`config.mk`:
```
export PLATFORM = asap7
export DESIGN_NAME = dmem_lsu
export DESIGN_NICKNAME = d
export VERILOG_FILES = /design/src/rtl/dmem_lsu.sv
export SDC_FILE = /design/constraint.sdc
export NUM_CORES = 1
export LEC_CHECK = 0
export BUFFER_PORTS_ARGS = -buffer_cell BUFx2_ASAP7_75t_R
export CORE_MARGIN = 1
export CORE_UTILIZATION = 50
export CORNER = WC
export DETAILED_ROUTE_END_ITERATION = 8
export GPL_ROUTABILITY_DRIVEN = 0
export PLACE_DENSITY = 0.79
export SYNTH_ARGS = -nofsm -noshare
export SYNTH_HDL_FRONTEND = slang
export SYNTH_SLANG_ARGS = --single-unit
```
`constraint.sdc`:
```
# times in ps, capacitances in fF
create_clock -name clk -period 320 [get_ports clk]
set_clock_uncertainty 20 [all_clocks]
set_input_delay 16 -clock clk [delete_from_list [all_inputs] [get_ports clk]]
set_output_delay 16 -clock clk [all_outputs]
set_load 5 [all_outputs]
```
`src/rtl/dmem_lsu.sv`:
```
// dmem_lsu: byte/halfword/word load-store unit in front of the 256x8
// big-endian DMEM. Sub-word stores are done as read-modify-write on the
// containing word; loads extract the addressed lane and extend it.
module dmem_lsu #(
    parameter int ADDR_W = 8,
    parameter int DATA_W = 32
) (
    input  logic              clk,
    input  logic              reset_n,
    input  logic              req,
    input  logic              we,
    input  logic [1:0]        size,
    input  logic              sign_ext,
    input  logic [ADDR_W-1:0] addr,
    input  logic [DATA_W-1:0] wdata,
    output logic              busy,
    output logic              done,
    output logic              err,
    output logic [DATA_W-1:0] rdata,
    output logic              dm_memread,
    output logic              dm_memwrite,
    output logic [ADDR_W-1:0] dm_address,
    output logic [DATA_W-1:0] dm_writedata,
    input  logic [DATA_W-1:0] dm_readdata
);

    typedef enum logic [1:0] {
        S_IDLE,
        S_RD,
        S_WR,
        S_DONE
    } state_t;

    localparam logic [1:0] SZ_BYTE = 2'b00;
    localparam logic [1:0] SZ_HALF = 2'b01;
    localparam logic [1:0] SZ_WORD = 2'b10;

    state_t              state;
    state_t              next_state;
    logic                we_q;
    logic [1:0]          size_q;
    logic                sext_q;
    logic [ADDR_W-1:0]   addr_q;
    logic [DATA_W-1:0]   wdata_q;
    logic [DATA_W-1:0]   line_q;
    logic [DATA_W-1:0]   load_val;
    logic [DATA_W-1:0]   store_val;
    logic [7:0]          lane8;
    logic [15:0]         lane16;
    logic                illegal;
    logic                accept;

    assign accept  = (state == S_IDLE) && req;
    assign illegal = (size == 2'b11) ||
                     ((size == SZ_HALF) && addr[0]) ||
                     ((size == SZ_WORD) && (addr[1:0] != 2'b00));

    // Control state, error flag and load result; all cleared by reset
    always_ff @(posedge clk) begin
        if (!reset_n) begin
            state <= S_IDLE;
            err   <= 1'b0;
            rdata <= '0;
        end else begin
            state <= next_state;
            if (accept) begin
                err <= illegal;
            end
            if ((state == S_RD) && !we_q) begin
                rdata <= load_val;
            end
        end
    end

    // Request fields and the line buffer only matter once a request is held
    always_ff @(posedge clk) begin
        if (accept) begin
            we_q    <= we;
            size_q  <= size;
            sext_q  <= sign_ext;
            addr_q  <= addr;
            wdata_q <= wdata;
        end
        if (state == S_RD) begin
            line_q <= dm_readdata;
        end
    end

    // Pick the addressed big-endian lane out of the word DMEM returns and extend it
    always_comb begin
        lane8    = 8'h00;
        lane16   = 16'h0000;
        load_val = dm_readdata;
        case (addr_q[1:0])
            2'd0:    lane8 = dm_readdata[31:24];
            2'd1:    lane8 = dm_readdata[23:16];
            2'd2:    lane8 = dm_readdata[15:8];
            default: lane8 = dm_readdata[7:0];
        endcase
        lane16 = addr_q[1] ? dm_readdata[15:0] : dm_readdata[31:16];
        case (size_q)
            SZ_BYTE: load_val = {{24{sext_q & lane8[7]}}, lane8};
            SZ_HALF: load_val = {{16{sext_q & lane16[15]}}, lane16};
            default: load_val = dm_readdata;
        endcase
    end

    // Merge the store data into the buffered word; a word store bypasses the buffer
    always_comb begin
        store_val = line_q;
        case (size_q)
            SZ_BYTE: begin
                case (addr_q[1:0])
                    2'd0:    store_val[31:24] = wdata_q[7:0];
                    2'd1:    store_val[23:16] = wdata_q[7:0];
                    2'd2:    store_val[15:8]  = wdata_q[7:0];
                    default: store_val[7:0]   = wdata_q[7:0];
                endcase
            end
            SZ_HALF: begin
                if (addr_q[1]) begin
                    store_val[15:0] = wdata_q[15:0];
                end else begin
                    store_val[31:16] = wdata_q[15:0];
                end
            end
            default: store_val = wdata_q;
        endcase
    end

    // Next-state logic and the DMEM/handshake outputs decoded from state
    always_comb begin
        next_state   = state;
        busy         = (state != S_IDLE);
        done         = 1'b0;
        dm_memread   = 1'b0;
        dm_memwrite  = 1'b0;
        dm_address   = '0;
        dm_writedata = '0;
        case (state)
            S_IDLE: begin
                if (req) begin
                    if (illegal) begin
                        next_state = S_DONE;
                    end else if (we && (size == SZ_WORD)) begin
                        next_state = S_WR;
                    end else begin
                        next_state = S_RD;
                    end
                end
            end
            S_RD: begin
                dm_memread = 1'b1;
                dm_address = {addr_q[ADDR_W-1:2], 2'b00};
                next_state = we_q ? S_WR : S_DONE;
            end
            S_WR: begin
                dm_memwrite  = 1'b1;
                dm_address   = {addr_q[ADDR_W-1:2], 2'b00};
                dm_writedata = store_val;
                next_state   = S_DONE;
            end
            default: begin
                done       = 1'b1;
                next_state = S_IDLE;
            end
        endcase
    end

endmodule

```
==> results of run 1 <==
[cell usage after synthesis, drive strengths merged]
library cell,instances
AND2,35
OA21,84
OR2,1
AO22,4
INV,58
OR4,1
AND3,8
OR5,1
TIELO,1
OA211,22
DFFHQN,111
OAI22,14
NOR2,93
AO222,5
AND4,1
BUF,64
NAND2,26
OR3,4
AO221,9
OA222,8
OAI21,4
AO21,116
AO32,9
[worst max path at each step]
stage / from / to / slack, ps / depth (start not counted)
3_5_place_dp: addr_q[1] / dm_writedata[29] / -69 / 6
6_report: addr_q[1] / dm_writedata[28] / -202 / 7
5_1_grt: addr_q[1] / dm_writedata[28] / -205 / 7
4_1_cts: addr_q[0] / dm_writedata[29] / -166 / 7
2_1_floorplan: addr_q[1] / dm_writedata[29] / -44 / 6
3_3_place_gp: addr_q[1] / dm_writedata[30] / -64 / 6
[metal layers]
layer	share of wire [%]	vias up	wire, µm	global-route usage [%]
M4	15	307	588	4.819
M2	25	5110	957	33.82
M7	0.53	-	20	0.2013
M6	0.18	6	7	0
M5	8.4	16	319	6.840
M1	-	3349	-	-
M3	50	1215	1906	36.80
[final cells by class]
class,count,area (µm²),share of cell area (%)
timing repair buffer,561,51.22,36.64
inverter,58,2.799,2.003
sequential,111,32.38,23.17
tap,94,2.741,1.961
timing repair inverter,1,0.07290,0.05215
tie,2,0.08748,0.06258
clock buffer,9,0.9185,0.6571
multi-input combinational,446,48.39,34.62
clock inverter,7,1.166,0.8345
[sequential cells by signal, indices dropped and copies added, names as in the netlist]
| name | count |
|---|---|
| line_q | 32 |
| rdata | 32 |
| sext_q | 1 |
| size_q | 2 |
| we_q | 1 |
| state | 2 |
| wdata_q | 32 |
| addr_q | 8 |
| err | 1 |
[cells by family (layout without fill, tap and decap cells)]
| logic type | count (synthesis) | in the layout | share of synthesized area [%] |
|---|---|---|---|
| AO/OA/AOI/OAI | 275 | 276 | 34.12 |
| other | 1 | 2 | 0.05155 |
| buffers and inverters | 122 | 636 | 9.811 |
| flip-flops | 111 | 111 | 38.14 |
| AND/OR/NAND/NOR | 170 | 170 | 17.87 |
[cells in the final DEF (no fill, tap or decap), types with 5 or more instances in the layout]
cell / n
AND2x2: 32
AND3x1: 6
AO21x1: 114
AO221x1: 9
AO222x2: 5
AO32x1: 8
BUFx12f: 27
BUFx2: 432
BUFx3: 34
BUFx4: 12
BUFx6f: 61
DFFHQNx1: 110
INVx1: 53
NAND2x1: 18
NAND2x2: 8
NOR2x1: 35
NOR2x2: 58
OA211x2: 23
OA21x2: 84
OA222x2: 8
OAI22x1: 14
[critical path, stage by stage (launching register included)]
cell and delay, ps:
DFFHQNx1 111, BUFx6f 50, NAND2x2 31, BUFx6f 37, NAND2x2 14, OA211x2 61, OA21x2 43, BUFx6f 32
[stage by stage]
stage	worst slack (ps)	hold slack (ps)	setup TNS, ps
final	-202.3	6.682	-15592
after floorplan	-43.67	8.015	-2453
after detailed placement	-68.92	34.60	-4503
after CTS	-166.3	-31.14	-13724
after global placement	-64.08	34.38	-4029
after global routing	-204.7	2.161	-16362
[timing repair]
item                       4_1_cts  5_1_grt
hold endpoints to repair       111       45
setup buffers                   22       13
hold buffers                   201       79
pin swaps                       41       19
resized for setup              250       44
cloned                          20        1
setup endpoints to repair      153      154
[power by group through the flow]
stage | sequential (µW) | combinational [µW] | clock, µW
final | 542 | 890 | 185
after global routing | 543 | 903 | 189
after CTS | 528 | 799 | 173
after detailed placement | 535 | 636 | 0
after global placement | 534 | 629 | 0
after floorplan | 531 | 517 | 0
==> flow_metrics.env, run 1 <==
export IMPL_min_to="line_q[11]"
export IMPL_violations="setup timing"
export IMPL_grt_overflow=0
export IMPL_grt_pass1_vias=8616
export IMPL_worstHoldStart="dm_readdata[11]"
export IMPL_worst_slew_pin_slew_ps=203.2
export IMPL_final_cells=1289
export IMPL_min_path_type="input pin to flip-flop"
export IMPL_status="complete, but fails checks"
export IMPL_rows=47
export IMPL_seq_power_share_pct=33.5
export IMPL_grt_max_degree=36
export IMPL_design_area_um2=139.8
export IMPL_setup_slack_ps=-202.3
export IMPL_min_period_over_period_pct=163.2
export IMPL_p_per_area_mw_per_mm2=11570
export IMPL_clk_pin_slew_ps=56
export IMPL_ir_worst_vdd_uv=4526
export IMPL_cp_max_fo=7
export IMPL_yosysTopAreaCellShare_pct=38.14
export IMPL_reg2reg_from="addr_q[1]"
export IMPL_post_drt_wl_per_cell_um=2.948
export IMPL_nFillCells=502
export IMPL_synthDistinctLibCells=32
export IMPL_fin_crit_ps=522.3
export IMPL_yosys_warnings=1
export IMPL_power_share_clock_pct=11.5
export IMPL_h_tree_depth=3
export IMPL_numCtsBuffers=9
export IMPL_drt_pass1_iterations=4
export IMPL_p_sw_share_pct=39.97
export IMPL_place_area_um2=101.6
export IMPL_yosysSeqAreaShare_pct=38.14
export IMPL_cts_num_sinks=111
export IMPL_reg2reg_depth=7
export IMPL_combPwrFrac_pct=55.1
export IMPL_dieArea_um2=225.8
export IMPL_cts_max_path_buffers=2
export IMPL_drtIter0Drc=286
export IMPL_crit_type="flip-flop to output port"
export IMPL_area_growth_pct=64.72
export IMPL_root_buffer="BUFx4"
export IMPL_p_int_uw=968.6
export IMPL_reg2reg_slack_ps=-99
export IMPL_grt_usage_pct=16.99
export IMPL_antenna_left=0
export IMPL_synthesis_area_um2=84.86
export IMPL_synth_largest_area_cell="DFFHQNx1"
export IMPL_diodes=0
export IMPL_worstReg2RegEnd="rdata[6]"
export IMPL_synth_area_leaders="DFFHQNx1 38%, AO21x1 12%, OA21x2 10%"
export IMPL_max_freq_mhz=1915
export IMPL_place_inst=945
export IMPL_drc=0
export IMPL_die_x_um=15.03
export IMPL_syn_avg_cell_area_um2=0.1250
export IMPL_clk_latency_ps=104
export IMPL_p_sw_uw=646.3
export IMPL_report_final_slew_viol_count=0
export IMPL_boundaryPins=156
export IMPL_relSlewSlack_pct=36.49
export IMPL_final_core_util_pct=84.99
export IMPL_cp_required_ps=284
export IMPL_nets=1269
export IMPL_min_path_cells=5
export IMPL_netlist_instances=679
export IMPL_power_leakage_uw=2.032
export IMPL_via_per_inst=7.760
export IMPL_floorplan_initialDensity_pct=51.60
export IMPL_route_vias_total=10000
export IMPL_rsz0062_at_grt="yes"
export IMPL_ys_ff_latch=111
export IMPL_tritoncts="done"
export IMPL_worstPathArrival_ps=486
export IMPL_finalHoldViolCount=0
export IMPL_grt_pass1_wl_mm=4.766
export IMPL_drive_gt1_share_pct=67.87
export IMPL_coreArea_um2=164.5
export IMPL_setup_viol=153
export IMPL_port_buffers=153
export IMPL_drt_total_wl_mm=3.800
export IMPL_max_cap_violations=0
export IMPL_die_height_um=15.03
export IMPL_start_kind="flip-flop"
export IMPL_finalPower_uw=1617
export IMPL_critPathCaptureType="output port"
export IMPL_hpwl_mm=1.755
No activity file was read; power rests on OpenSTA's default activity.
==> run 2: changes to the inputs <==
- CORE_MARGIN: 1 -> 1.2
- RECOVER_POWER: default -> 25
==> run 2 against run 1 <==
Net effect: the flow finishes with violations (hold timing, setup timing); die area is 5.4% higher; first-iteration DRC count is 28% lower; via count is 1.1% lower; highest routed layer is now M6.
==> flow_metrics.env, run 2 (synthesized netlist as in run 1, its figures left out) <==
export IMPL_nets=1254
export IMPL_drt_total_wl_mm=3.791
export IMPL_nFillCells=497
export IMPL_power_leakage_uw=2.076
export IMPL_violations="hold timing, setup timing"
export IMPL_multi_input_area_um2=50.16
export IMPL_power_share_clock_pct=13.7
export IMPL_p_sw_uw=650.5
export IMPL_cts_max_path_buffers=2
export IMPL_boundaryPins=156
export IMPL_cts_num_sinks=111
export IMPL_reg2reg_depth=7
export IMPL_p_int_uw=1040
export IMPL_ir_worst_vdd_uv=4413
export IMPL_rows=47
export IMPL_diodes=0
export IMPL_min_path_cells=5
export IMPL_drc=0
export IMPL_clk_pin_slew_ps=57
export IMPL_critPathCaptureType="output port"
export IMPL_area_growth_pct=67.01
export IMPL_rsz0062_at_grt="yes"
export IMPL_setup_slack_ps=-189.6
export IMPL_start_kind="flip-flop"
export IMPL_max_cap_violations=0
export IMPL_drive_gt1_share_pct=69.41
export IMPL_grt_usage_pct=15.90
export IMPL_die_height_um=15.43
export IMPL_place_area_um2=101.3
export IMPL_grt_pass1_wl_mm=4.776
export IMPL_fin_crit_ps=509.6
export IMPL_cp_max_fo=5
export IMPL_max_freq_mhz=1962
export IMPL_final_cells=1274
export IMPL_h_tree_depth=3
export IMPL_tritoncts="done"
export IMPL_holdWs_ps=-0.7436
export IMPL_crit_type="flip-flop to output port"
export IMPL_design_area_um2=141.7
export IMPL_setup_viol=153
export IMPL_p_sw_share_pct=38.43
export IMPL_final_common_cell="BUFx2"
export IMPL_cp_required_ps=284
export IMPL_report_final_slew_viol_count=0
export IMPL_status="complete, but fails checks"
export IMPL_coreArea_um2=164.5
export IMPL_worstPathArrival_ps=474
export IMPL_place_inst=943
export IMPL_port_buffers=153
export IMPL_drtIter0Drc=207
export IMPL_floorplan_initialDensity_pct=51.60
export IMPL_clk_latency_ps=104
export IMPL_route_vias_total=9890
export IMPL_tns_ps=-16457
export IMPL_numCtsBuffers=9
export IMPL_root_buffer="BUFx4"
export IMPL_min_path_type="input pin to flip-flop"
export IMPL_worst_slew_pin_slew_ps=201.1
export IMPL_antenna_left=0
export IMPL_dieArea_um2=238.0
export IMPL_grt_pass1_vias=8442
export IMPL_finalHoldViolCount=1
export IMPL_combPwrFrac_pct=54.1
export IMPL_p_per_area_mw_per_mm2=11940
export IMPL_seq_power_share_pct=32.2
export IMPL_hpwl_mm=1.776
export IMPL_grt_max_degree=36
export IMPL_relSlewSlack_pct=37.14
export IMPL_regArea_um2=32.38
export IMPL_via_per_inst=7.763
export IMPL_drt_pass1_iterations=5
export IMPL_die_x_um=15.43
export IMPL_top_regs="line_q x32, rdata x32, wdata_q x32"
export IMPL_post_drt_wl_per_cell_um=2.976
export IMPL_final_cell_mix="420 x BUFx2, 115 x AO21x1, 110 x DFFHQNx1, 84 x OA21x2, 82 x NOR2x2"
export IMPL_min_period_over_period_pct=159.3
export IMPL_grt_overflow=0
==> run 2: cell types whose count changed in the layout (fill, tap and decap cells not counted), moves of 6 or more <==
cell    previous run  this run
AND2x2            32        26
BUFx3             34        27
BUFx2            432       420
AND2x4             3        10
NOR2x2            58        82
NOR2x1            35        11
==> run 2: final cells by class <==
| cell class | count | share of cell area (%) |
|---|---|---|
| multi-input combinational | 447 | 35.39 |
| sequential | 111 | 22.85 |
| tie | 2 | 0.06173 |
| clock inverter | 4 | 0.6070 |
| clock buffer | 12 | 1.409 |
| inverter | 58 | 1.986 |
| tap | 94 | 1.934 |
| timing repair buffer | 545 | 35.72 |
| timing repair inverter | 1 | 0.04115 |
==> run 2: timing repair <==
action,4_1_cts,5_1_grt
endpoints found under the hold margin,111,38
gates cloned,21,1
pin swaps,47,24
gates resized for setup,268,69
hold buffers,203,61
setup endpoints to repair,153,153
setup buffers,26,8
==> run 2: stage by stage <==
| step | setup slack [ps] | power [µW] | utilization (%) |
|---|---|---|---|
| global placement | -66.72 | 1159 | 61.58 |
| finish | -189.6 | 1693 | 86.17 |
| global route | -198.0 | 1711 | 86.17 |
| floorplan | -43.67 | 1048 | - |
| detailed placement | -72.74 | 1167 | 61.58 |
| CTS | -165.5 | 1560 | 81.14 |
==> run 2: metal layers <==
metal  vias up  wire length (µm)  track usage, %  part of all wire [%]
M2        5048               997           31.39                    26
M5          12               263           5.796                   6.9
M7           -                 0               0                     0
M3        1222              1927           35.16                    51
M4         288               598           4.270                    16
M6           0                 4               0                  0.11
M1        3320                 -               -                     -
==> run 2: critical path, cell delays in order, from the launching register on <==
cell and delay [ps]:
DFFHQNx1 108, BUFx6f 48, NAND2x2 30, BUFx6f 37, NAND2x1 15, OA211x2 56, OA21x2 41, BUFx6f 31
==> run 2: power groups by stage <==
stage	Combinational [µW]	Sequential [µW]	Clock, µW
after floorplan	517	531	0
after global placement	625	534	0
after detailed placement	632	535	0
after CTS	808	530	222
after global routing	926	548	237
final	915	545	233
==> run 2: final timing paths <==
path / endpoint / from / slack (ps)
worst max-delay path: dm_writedata[29] / addr_q[0] / -190
worst min-delay path: line_q[4] / dm_readdata[4] / -0.7
worst max register to register: rdata[9] / addr_q[1] / -116
worst min register to register: line_q[8] / line_q[8] / 88
==> run 3: changes to the inputs <==
- SKIP_CTS_REPAIR_TIMING: default -> 1
==> run 3 against run 2 <==
Net effect: the flow still finishes with violations (hold timing, setup timing); first-iteration DRC count is 23% higher; clock power decreased by 2%; via count fell by 9.7%; cell count down 5.0%; critical path depth fell by 1; non-clock buffer count fell by 65; clock-buffer cell count stayed put; critical endpoint is now dm_writedata[17].
==> flow_metrics.env, run 3 (synthesized netlist as in run 1, its figures left out) <==
export IMPL_drive_gt1_share_pct=63.98
export IMPL_drt_pass1_iterations=4
export IMPL_min_path_type="input pin to flip-flop"
export IMPL_numCtsBuffers=9
export IMPL_grt_pass1_wl_mm=3.388
export IMPL_place_ws_ps=-72.74
export IMPL_p_per_area_mw_per_mm2=11990
export IMPL_final_common_cell="BUFx2"
export IMPL_start_kind="flip-flop"
export IMPL_min_period_over_period_pct=158.9
export IMPL_cp_max_fo=8
export IMPL_status="complete, but fails checks"
export IMPL_max_freq_mhz=1967
export IMPL_area_growth_pct=55.53
export IMPL_m3_length_mm=1.609
export IMPL_setup_viol=153
export IMPL_worstPathArrival_ps=472
export IMPL_place_area_um2=101.3
export IMPL_relSlewSlack_pct=39.86
export IMPL_reg2reg_depth=8
export IMPL_dieArea_um2=238.0
export IMPL_worst_slew_pin_slew_ps=192.4
export IMPL_grt_overflow=0
export IMPL_die_height_um=15.43
export IMPL_grt_pass1_vias=6600
export IMPL_finalPower_uw=1582
export IMPL_report_final_slew_viol_count=0
export IMPL_ir_worst_vdd_uv=4678
export IMPL_critPathCaptureType="output port"
export IMPL_floorplan_initialDensity_pct=51.60
export IMPL_antenna_left=0
export IMPL_root_buffer="BUFx4"
export IMPL_wl_m2_um=907
export IMPL_min_path_cells=4
export IMPL_hpwl_mm=1.776
export IMPL_diodes=0
export IMPL_crit_type="flip-flop to output port"
export IMPL_dr_wl_m4_um=441
export IMPL_power_leakage_uw=1.897
export IMPL_post_drt_wl_per_cell_um=2.577
export IMPL_nets=1190
export IMPL_boundaryPins=156
export IMPL_cts_max_path_buffers=2
export IMPL_cp_required_ps=284
export IMPL_drtIter0Drc=254
export IMPL_via_per_inst=7.383
export IMPL_coreArea_um2=164.5
export IMPL_route_vias_total=8934
export IMPL_final_cells=1210
export IMPL_drt_total_wl_mm=3.118
export IMPL_finalHoldViolCount=38
export IMPL_port_buffers=153
export IMPL_max_cap_violations=0
export IMPL_violations="hold timing, setup timing"
export IMPL_clk_pin_slew_ps=52
export IMPL_drc=0
export IMPL_design_area_um2=132.0
export IMPL_fin_crit_ps=508.4
export IMPL_rows=47
export IMPL_final_cell_mix="369 x BUFx2, 115 x AO21x1, 110 x DFFHQNx1, 85 x OA21x2, 53 x INVx1"
export IMPL_place_inst=943
export IMPL_grt_max_degree=36
export IMPL_tritoncts="done"
export IMPL_rsz0062_at_grt="yes"
export IMPL_holdWs_ps=-31.97
export IMPL_die_x_um=15.43
export IMPL_top_regs="line_q x32, rdata x32, wdata_q x32"
export IMPL_setup_slack_ps=-188.4
export IMPL_clk_latency_ps=104
export IMPL_cts_num_sinks=111
export IMPL_grt_usage_pct=11.04
export IMPL_h_tree_depth=3
## run 3: worst paths after layout
check                               start                to  slack [ps]
worst min-delay path            wdata[24]       wdata_q[24]         -32
worst max register to register  addr_q[1]         rdata[14]        -138
worst min register to register  line_q[8]         line_q[8]          85
worst max-delay path            addr_q[0]  dm_writedata[17]        -188
## run 3: worst max-delay path, stage by stage (launching register included)
cell	delay (ps)
DFFHQNx1	109
BUFx6f	49
NAND2x2	28
AO21x2	54
OA222x2	61
NOR2x1	20
BUFx3	42
## run 3: metal layers
layer	vias to the layer above	part of all wire [%]	GRT usage [%]
M1	3194	-	-
M2	4617	29	24.07
M3	951	52	22.21
M4	166	14	3.361
M5	6	5.0	3.971
M6	0	0.064	0
M7	-	0	0
## run 3: final cells by class
| type | count | area, µm² |
|---|---|---|
| Tie cell | 2 | 0.08748 |
| Timing Repair Buffer | 480 | 43.61 |
| Timing Repair inverter | 1 | 0.07290 |
| Multi-Input combinational cell | 448 | 47.43 |
| Sequential cell | 111 | 32.38 |
| Tap cell | 94 | 2.741 |
| Clock inverter | 4 | 0.8602 |
| Inverter | 58 | 2.799 |
| Fill cell | 588 | 32.48 |
| Clock buffer | 12 | 1.997 |
## run 3: report_power, final
group | switching, µW | internal, µW | total, µW | leakage [µW]
combinational | 394 | 423 | 819 | 1.53
sequential | 76.2 | 459 | 536 | 0.324
clock | 121 | 107 | 228 | 0.0463
## run 3: through the flow
stage | setup TNS (ps) | utilization (%)
2_1_floorplan | -2453 | -
3_3_place_gp | -4503 | 61.58
3_5_place_dp | -5022 | 61.58
4_1_cts | -10636 | 63.32
5_1_grt | -16650 | 80.25
6_report | -15779 | 80.25
